$ cat src/rtl/dotp_pkg.sv
// Shared types, constants and helpers for the dot-product sequencer.
// Optional build macro: DOTP_SATURATE_EN selects saturating result reduction
// (0xFF when the sum exceeds 255); otherwise the result is truncated modulo 256.
package dotp_pkg;

  localparam int DATA_W  = 8;
  localparam int VEC_LEN = 8;
  localparam int ADDR_W  = 4;
  localparam int A_BASE  = 0;
  localparam int B_BASE  = 8;

  // Accumulator wide enough to hold VEC_LEN full-scale products.
  function automatic int calc_acc_w(input int data_w, input int vec_len);
    return 2 * data_w + $clog2(vec_len);
  endfunction

  localparam int ACC_W = calc_acc_w(DATA_W, VEC_LEN);

  localparam logic [ACC_W-1:0] SAT_LIMIT = ACC_W'({DATA_W{1'b1}});

  typedef enum logic [2:0] {
    ST_IDLE   = 3'd0,
    ST_REQ    = 3'd1,
    ST_READ_A = 3'd2,
    ST_READ_B = 3'd3,
    ST_ACC    = 3'd4,
    ST_DONE   = 3'd5
  } state_t;

  // Fold the accumulator down to a result byte.
  function automatic logic [DATA_W-1:0] reduce_acc(input logic [ACC_W-1:0] acc);
`ifdef DOTP_SATURATE_EN
    if (acc > SAT_LIMIT) begin
      return {DATA_W{1'b1}};
    end else begin
      return acc[DATA_W-1:0];
    end
`else
    return acc[DATA_W-1:0];
`endif
  endfunction

endpackage

$ cat src/rtl/dotp_mac.sv
// Multiply-accumulate register: acc <= acc + a*b when enabled, cleared on clr.
module dotp_mac #(
  parameter int DATA_W = 8,
  parameter int ACC_W  = 19
) (
  input  logic              clk,
  input  logic              rst,
  input  logic              clr,
  input  logic              en,
  input  logic [DATA_W-1:0] a,
  input  logic [DATA_W-1:0] b,
  output logic [ACC_W-1:0]  acc,
  output logic [ACC_W-1:0]  sum
);

  logic [2*DATA_W-1:0] prod_s;
  logic [ACC_W-1:0]    sum_s;
  logic [ACC_W-1:0]    acc_r;

  // Unsigned product zero-extended into the accumulator width.
  always_comb begin
    prod_s = a * b;
    sum_s  = acc_r + {{(ACC_W-2*DATA_W){1'b0}}, prod_s};
  end

  // Accumulator register with clear taking priority over enable.
  always_ff @(posedge clk) begin
    if (rst) begin
      acc_r <= '0;
    end else if (clr) begin
      acc_r <= '0;
    end else if (en) begin
      acc_r <= sum_s;
    end else begin
      acc_r <= acc_r;
    end
  end

  assign acc = acc_r;
  assign sum = sum_s;

endmodule

$ cat src/rtl/dotp_sequencer.sv
// Dot-product sequencer: arbitrates for the operand memory, reads A[i] then
// B[i] for each element, accumulates the products and reports the reduced sum.
// Optional build macro: DOTP_SATURATE_EN (see dotp_pkg::reduce_acc).
module dotp_sequencer #(
  parameter int DATA_W  = dotp_pkg::DATA_W,
  parameter int VEC_LEN = dotp_pkg::VEC_LEN,
  parameter int ADDR_W  = dotp_pkg::ADDR_W,
  parameter int B_BASE  = dotp_pkg::B_BASE,
  parameter int ACC_W   = dotp_pkg::ACC_W
) (
  input  logic              clk,
  input  logic              rst,
  input  logic              comp_start,
  output logic              comp_done,
  output logic [DATA_W-1:0] comp_result,
  output logic              mem_req,
  input  logic              mem_gnt,
  output logic              mem_rd_en,
  output logic [ADDR_W-1:0] mem_addr,
  input  logic [DATA_W-1:0] mem_rd_data,
  output logic              busy
);

  import dotp_pkg::*;

  localparam int IDX_W = (VEC_LEN > 1) ? $clog2(VEC_LEN) : 1;
  localparam logic [IDX_W-1:0] LAST_IDX = IDX_W'(VEC_LEN - 1);

  state_t              state_r;
  state_t              next_s;
  logic [IDX_W-1:0]    index_r;
  logic [DATA_W-1:0]   a_r;
  logic                a_issued_r;
  logic [DATA_W-1:0]   comp_result_r;
  logic                mem_req_s;
  logic                mem_rd_en_s;
  logic [ADDR_W-1:0]   mem_addr_s;
  logic                mac_clr_s;
  logic                mac_en_s;
  logic                last_s;
  logic [ACC_W-1:0]    acc_s;
  logic [ACC_W-1:0]    mac_sum_s;

  assign last_s = (index_r == LAST_IDX);

  dotp_mac #(
    .DATA_W (DATA_W),
    .ACC_W  (ACC_W)
  ) u_mac (
    .clk (clk),
    .rst (rst),
    .clr (mac_clr_s),
    .en  (mac_en_s),
    .a   (a_r),
    .b   (mem_rd_data),
    .acc (acc_s),
    .sum (mac_sum_s)
  );

  // State register.
  always_ff @(posedge clk) begin
    if (rst) begin
      state_r <= ST_IDLE;
    end else begin
      state_r <= next_s;
    end
  end

  // Next-state decode and memory-port / MAC control.
  always_comb begin
    next_s      = state_r;
    mem_req_s   = 1'b0;
    mem_rd_en_s = 1'b0;
    mem_addr_s  = '0;
    mac_clr_s   = 1'b0;
    mac_en_s    = 1'b0;
    case (state_r)
      ST_IDLE: begin
        if (comp_start) begin
          next_s    = ST_REQ;
          mac_clr_s = 1'b1;
        end else begin
          next_s = ST_IDLE;
        end
      end
      ST_REQ: begin
        mem_req_s = 1'b1;
        if (mem_gnt) begin
          next_s = ST_READ_A;
        end else begin
          next_s = ST_REQ;
        end
      end
      ST_READ_A: begin
        mem_req_s   = 1'b1;
        mem_addr_s  = ADDR_W'(A_BASE) + ADDR_W'(index_r);
        mem_rd_en_s = mem_gnt;
        if (mem_gnt) begin
          next_s = ST_READ_B;
        end else begin
          next_s = ST_READ_A;
        end
      end
      ST_READ_B: begin
        mem_req_s   = 1'b1;
        mem_addr_s  = ADDR_W'(B_BASE) + ADDR_W'(index_r);
        mem_rd_en_s = mem_gnt;
        if (mem_gnt) begin
          next_s = ST_ACC;
        end else begin
          next_s = ST_READ_B;
        end
      end
      ST_ACC: begin
        mem_req_s = 1'b1;
        mac_en_s  = 1'b1;
        if (last_s) begin
          next_s = ST_DONE;
        end else begin
          next_s = ST_READ_A;
        end
      end
      ST_DONE: begin
        next_s = ST_IDLE;
      end
      default: begin
        next_s = ST_IDLE;
      end
    endcase
  end

  // Element index, A operand capture and result register.
  always_ff @(posedge clk) begin
    if (rst) begin
      index_r       <= '0;
      a_r           <= '0;
      a_issued_r    <= 1'b0;
      comp_result_r <= '0;
    end else begin
      a_issued_r <= (state_r == ST_READ_A) && mem_gnt;
      if (a_issued_r) begin
        a_r <= mem_rd_data;
      end else begin
        a_r <= a_r;
      end
      if ((state_r == ST_IDLE) && comp_start) begin
        index_r <= '0;
      end else if ((state_r == ST_ACC) && !last_s) begin
        index_r <= index_r + IDX_W'(1);
      end else begin
        index_r <= index_r;
      end
      // Load with the final sum so the result is valid during the done pulse.
      if ((state_r == ST_ACC) && last_s) begin
        comp_result_r <= reduce_acc(mac_sum_s);
      end else begin
        comp_result_r <= comp_result_r;
      end
    end
  end

  assign comp_done   = (state_r == ST_DONE);
  assign busy        = (state_r != ST_IDLE);
  assign comp_result = comp_result_r;
  assign mem_req     = mem_req_s;
  assign mem_rd_en   = mem_rd_en_s;
  assign mem_addr    = mem_addr_s;

endmodule

$ cat config.mk
export PLATFORM = asap7
export DESIGN_NAME = dotp_sequencer
export DESIGN_NICKNAME = d
export VERILOG_FILES = /design/src/rtl/dotp_pkg.sv /design/src/rtl/dotp_mac.sv /design/src/rtl/dotp_sequencer.sv
export SDC_FILE = /design/constraint.sdc
export NUM_CORES = 1
export LEC_CHECK = 0
export BUFFER_PORTS_ARGS = -buffer_cell BUFx2_ASAP7_75t_R
export CORE_UTILIZATION = 65
export CORNER = BC
export CTS_BUF_LIST = BUFx2_ASAP7_75t_R BUFx4_ASAP7_75t_R BUFx8_ASAP7_75t_R
export CTS_CLUSTER_SIZE = 20
export DETAILED_ROUTE_END_ITERATION = 6
export PLACE_DENSITY = 0.88
export SETUP_SLACK_MARGIN = 50.0
export SLEW_MARGIN = 5
export SYNTH_ARGS = -nofsm -noshare
export SYNTH_HDL_FRONTEND = slang
export SYNTH_SLANG_ARGS = --single-unit
$ cat constraint.sdc
# times in ps, capacitances in fF
create_clock -name clk -period 920 [get_ports clk]
set_clock_uncertainty 10 [all_clocks]
set_input_delay 0 -clock clk [delete_from_list [all_inputs] [get_ports clk]]
set_output_delay 0 -clock clk [all_outputs]
set_load 1 [all_outputs]
# --- Yosys cells after proc, flatten, opt, wreduce, memory -nomap -nowiden ---
# Index checks and enable logic that the tools add are counted.
totals:
  elab_cells: 39
  input_bits: 12
  out_inout_bits: 16
  register_bits: 42
op_classes:
  mux: 12
  n_eq_ne: 6
  mul: 1
  reduce_logical: 11
  addsub: 3
ops:
  columns: ["operator", "n"]
  rows:
  - ["19-bit by 16-bit adder with 19-bit output", 1]
  - ["8-bit by 8-bit multiplier with 16-bit output", 1]
  - ["3-bit one-hot mux with 5 select lines", 1]
  - ["3-bit equality test, second input constant", 3]
  - ["4-bit one-hot mux with 2 select lines", 1]
  - ["1-bit 2-to-1 mux", 7]
  - ["3-bit by 2-bit equality test with 1-bit output, second input constant", 2]
  - ["3-bit 2-to-1 mux", 2]
  - ["2-bit OR reduction", 3]
  - ["4-bit by 3-bit adder with 4-bit output, first input constant", 1]
  - ["1-bit logical AND", 4]
  - ["4-bit OR reduction", 1]
  - ["3-bit by 1-bit adder with 3-bit output, second input constant", 1]
  - ["3-bit by 1-bit equality test with 1-bit output, second input constant", 1]
  - ["3-bit zero test", 1]
  - ["3-bit nonzero test", 1]
  - ["2-bit 2-to-1 mux", 1]
  - ["1-bit zero test", 1]

# --- Longest topological paths before layout ---
depth:
  ltp_word: 3
  mapped_depth: 17
  mapped_depth_nobuf: 16

# --- Cells and area by module ---
# A second synthesis with hierarchy kept.
hier_totals:
  hier_cells: 560
  hier_area_um2: 66.514
by_module_without_submodules:
  columns: ["module", "cells_each", "seq_area_each_um2", "area_each_um2", "n_inst"]
  rows:
  - ["dotp_mac", 438, 5.540, 51.161, 1]
  - ["dotp_sequencer", 122, 6.707, 15.353, 1]

# --- Worst setup path after synthesis ---
# OpenSTA, ideal clock, no wires.
synth_timing:
  path_type: "reg-to-reg"
  from: "register a_r[1]"
  to: "register comp_result_r[6], in the netlist comp_result[6]"
  setup_ps: 15.3
  path_stages_with_launch: 16
  path_buffers: 1
  t_arrival_ps: 380.1
  path_slack_ps: 514.6
  period_less_slack_ps: 405.4
  required_ps: 894.7
  path_cell_list: "DFFHQNx1 -> BUFx6f -> INVx4 -> AND2x2 -> FAx1 -> XOR2x1 -> AND3x4 -> FAx1 -> INVx1 -> AND3x1 -> FAx1 -> FAx1 -> XNOR2x2 -> OR2x2 -> OA21x2 -> NOR2x1"
synth_via:
  elab_chain_cells: 2
synth_rtl:
  columns: ["element", "line", "rtl"]
  rows:
  - ["from (decl)", "dotp_sequencer.sv:32", "logic [DATA_W-1:0] a_r;"]
  - ["from (signal assigned)", "dotp_sequencer.sv:142", "a_r <= mem_rd_data;"]
  - ["from (signal assigned)", "dotp_sequencer.sv:144", "a_r <= a_r;"]
  - ["8-bit by 8-bit multiplier with 16-bit output", "dotp_mac.sv:22", "prod_s = a * b;"]
  - ["19-bit by 16-bit adder with 19-bit output", "dotp_mac.sv:23", "sum_s = acc_r + {{(ACC_W-2*DATA_W){1'b0}}, prod_s};"]
  - ["to (signal assigned)", "dotp_sequencer.sv:155", "comp_result_r <= reduce_acc(mac_sum_s);"]
  - ["to (signal assigned)", "dotp_sequencer.sv:157", "comp_result_r <= comp_result_r;"]
  - ["to (decl)", "dotp_sequencer.sv:34", "logic [DATA_W-1:0] comp_result_r;"]
# Every way passes these cells.
# A chain may end at the register's enable or synchronous reset.

# --- Final worst setup path ---
# Same ends and word-level chain as after synthesis.

==> flow_summary_export.csv <==
group,metric,value,unit
die,core_region_area,54.7,sq um
synthesis,post_synth.cell_area_avg,0.126,sq um
synthesis,ys_top_cells_by_count,"INVx1, DFFHQNx1, NAND2x1, AND2x2, OA211x2",
status,run_status,"completed",
synthesis,yosysTopAreaCell,"DFFHQNx1",
worst_setup_path,r2r_end,"comp_result[6]",
worst_setup_path,max_stage_delay,62,ps
clock_network,cts_buffer_depth,2,
worst_setup_path,cpMaxStageDelayCell,"DFFHQNx1",
clock_network,cts_resized,0,
worst_setup_path,setup.worst_path.start,"a_r[1]",
power_and_ir_drop,finalPower,0.112,mW
flow_run,cap_violations,0,
synthesis,synth_fp_nets,321,
worst_setup_path,arrival,466,ps
routing,drtIter0Drc,30,
synthesis,yosysWarningCount,1,
global_routing,grt-ovfl-total,0,
place,io_buffers,27,
synthesis,seq_area_frac_synth,0.243,
die,std_cell_rows,27,
clock_network,cts.sinks,31,
timing,period_share,0.484,
synthesis,synth_seq_cells,31,
finish,multi_input_area,24.7,sq um
timing,period_needed,446,ps
power_and_ir_drop,power.static_leakage,30.0,nW
worst_setup_path,cp-end-kind,"flop",
timing,slew_headroom,0.682,
clock_network,cts_htree_levels,2,
synthesis,synth.top_cell.area_share,0.243,
timing,setup_tns,0,ps
power_and_ir_drop,irDropWorstVdd,760,uV
routing,vias,2543,
worst_setup_path,required,941,ps
clock_network,cts_buffers,5,
worst_setup_path,worst-setup-path-type,"reg2reg",
place,place_hpwl,470,um
worst_setup_path,path_buf_inv,2,
routing,antenna_left,0,
timing,max_freq,2.24,GHz
routing,drc,0,
worst_setup_path,reg2regPathDepth,14,
die,die_w,9.57,um
routing,post_drt_via_cell_ratio,6.39,
clock_network,clock_latency,38,ps
die,ios,28,
synthesis,netlist_top_cells_area,"DFFHQNx1, XNOR2x2, FAx1",
finish,num-fill-cells,267,
timing,setup_viol,0,
synthesis,ys_types,34,
global_routing,grt_pass1_wl,1060,um
clock_network,clk_pin_slew,22,ps
place,gp_congestion,0.524,
worst_setup_path,crit_top_cell,"FAx1",
worst_setup_path,r2r-start,"a_r[1]",
place,place_worst_setup_slack,481,ps
finish,seq_area,9.04,sq um
worst_setup_path,regToRegSetupSlack,474,ps
worst_setup_path,worst-path-stages,14,
synthesis,async_flop_share,0,
clock_network,cts_root_buf,"BUFx2",
finish,syn2layout_area_growth,13.1,%
worst_setup_path,critPathMaxFanout,9,
worst_setup_path,crit_family,"adder cells",
worst_setup_path,cp_cell_sequence,"INVx4 > AND2x2 > FAx1 > XOR2x1 > AND3x4 > FAx1 > INVx1 > AND3x1 > FAx1 > FAx1 > XNOR2x2 > OR2x2 > OA21x2 > NOR2x1",
timing,maxSlewViolCount,0,
routing,wire_per_inst,1.62,um
die,dieHeight,9.57,um
routing,firstDrtPassIters,4,
clock_network,cts_tree,"done",
global_routing,track_usage,0.0932,
global_routing,grt_start_max_net_pins,18,
finish,fin_nets,369,
global_routing,grt_pass1_vias,2487,
synthesis,syn_inst,295,
timing,final-hold-violation-count,0,
finish,antenna_cells,0,
routing,drt-total-wl,644,um
synthesis,ys.flop_type,"DFFHQNx1",
timing,rsz0062_at_grt,"no",
die,initial_core_util,0.681,
timing,setup_slack,474,ps
synthesis,synth_area,37.3,sq um
worst_hold_path,hold_path_class,"in2reg",
die,die_area,91.6,sq um
timing,worstMarginPinSlew,102,ps
worst_setup_path,crit_path_start_kind,"flop",
power_and_ir_drop,power_density,2660,nW/um^2
synthesis,yosysMostFrequentCell,"INVx1",
finish,drive_above_1_share,0.494,
worst_setup_path,crit_end,"comp_result[6]",
flip-flops by register name, indices dropped and copies added, names as in the netlist:
signal / flops
u_mac.acc: 8
index_r: 3
a_r: 8
state_r: 3
a_issued_r: 1
comp_result: 8
metrics by stage:
stage               area (sq um)  hold WS (ps)  cells   util
CTS                         42.1          1.85    398  0.770
detailed placement          39.3          7.76    362  0.718
floorplan                   37.3         0.714    295      -
global route                42.1          2.57    398  0.770
finish                      42.1          3.99    398  0.770
global placement            39.3          7.77    362  0.718
layout make-up:
cell class,count,area share
multi-input cells,207,0.586
flip-flops and latches,31,0.215
repair buffers,55,0.0952
clock buffers,7,0.0170
well taps,54,0.0374
inverters,43,0.0478
clock inverters,1,0.00208
placed cells by master (no fill, tap or decap), types with 12 or more instances in the layout:
| cell type | Yosys | routed |
|---|---|---|
| OA21x2 | 12 | 12 |
| XNOR2x2 | 20 | 20 |
| INVx1 | 38 | 38 |
| NAND2x1 | 31 | 31 |
| AND3x1 | 14 | 14 |
| BUFx2 | 8 | 60 |
| DFFHQNx1 | 31 | 31 |
| FAx1 | 14 | 14 |
| OA211x2 | 21 | 21 |
| AND2x2 | 22 | 22 |
what timing repair did:
item                       in CTS  in global routing
hold buffers                   28                  0
setup endpoints to repair       0                  0
hold endpoints to repair       23                  0
setup buffers                   0                  0
layer usage:
metal	part of all wire	global-route usage	wire length, um
M6	0	0	0
M5	0.045	0.0336	29
M4	0.11	0.0308	71
M2	0.33	0.192	211
M3	0.51	0.196	331
M7	0	0	0
worst register-to-register path, stage by stage, from the launching register on:
cell and delay, ps:
DFFHQNx1 62, INVx4 19, AND2x2 23, FAx1 59
XOR2x1 30, AND3x4 28, FAx1 54, INVx1 14
AND3x1 24, FAx1 23, FAx1 26, XNOR2x2 32
OR2x2 17, OA21x2 13, NOR2x1 7
report_power, final:
part / leakage [nW] / switching [mW] / internal, mW
Combinational: 24.3 / 0.0111 / 0.0115
Sequential: 5.11 / 0.00166 / 0.0516
Clock: 0.587 / 0.0186 / 0.0177
Total: 30.0 / 0.0313 / 0.0809
kinds of logic (layout without fill, tap and decap cells):
kind of cell / after synthesis / in the layout / share of synthesized area
AND/OR/NAND/NOR: 97 / 97 / 0.239
buffers and inverters: 57 / 106 / 0.0947
AO/OA/AOI/OAI: 51 / 51 / 0.152
XOR/XNOR: 40 / 40 / 0.177
flip-flops: 31 / 31 / 0.243
adder cells (fa/ha/maj): 19 / 19 / 0.0943
how the worst min path moves through the flow:
stage	from	end	slack (ps)	cells after the start
2_1_floorplan	mem_rd_data[3]	a_r[3]	0.7	1
3_3_place_gp	rst	comp_result[4]	8	2
3_5_place_dp	rst	comp_result[4]	8	2
4_1_cts	mem_rd_data[1]	a_r[1]	2	3
5_1_grt	mem_rd_data[1]	a_r[1]	3	3
6_report	mem_rd_data[3]	a_r[3]	4	4
(Power assumes the default switching activity.)
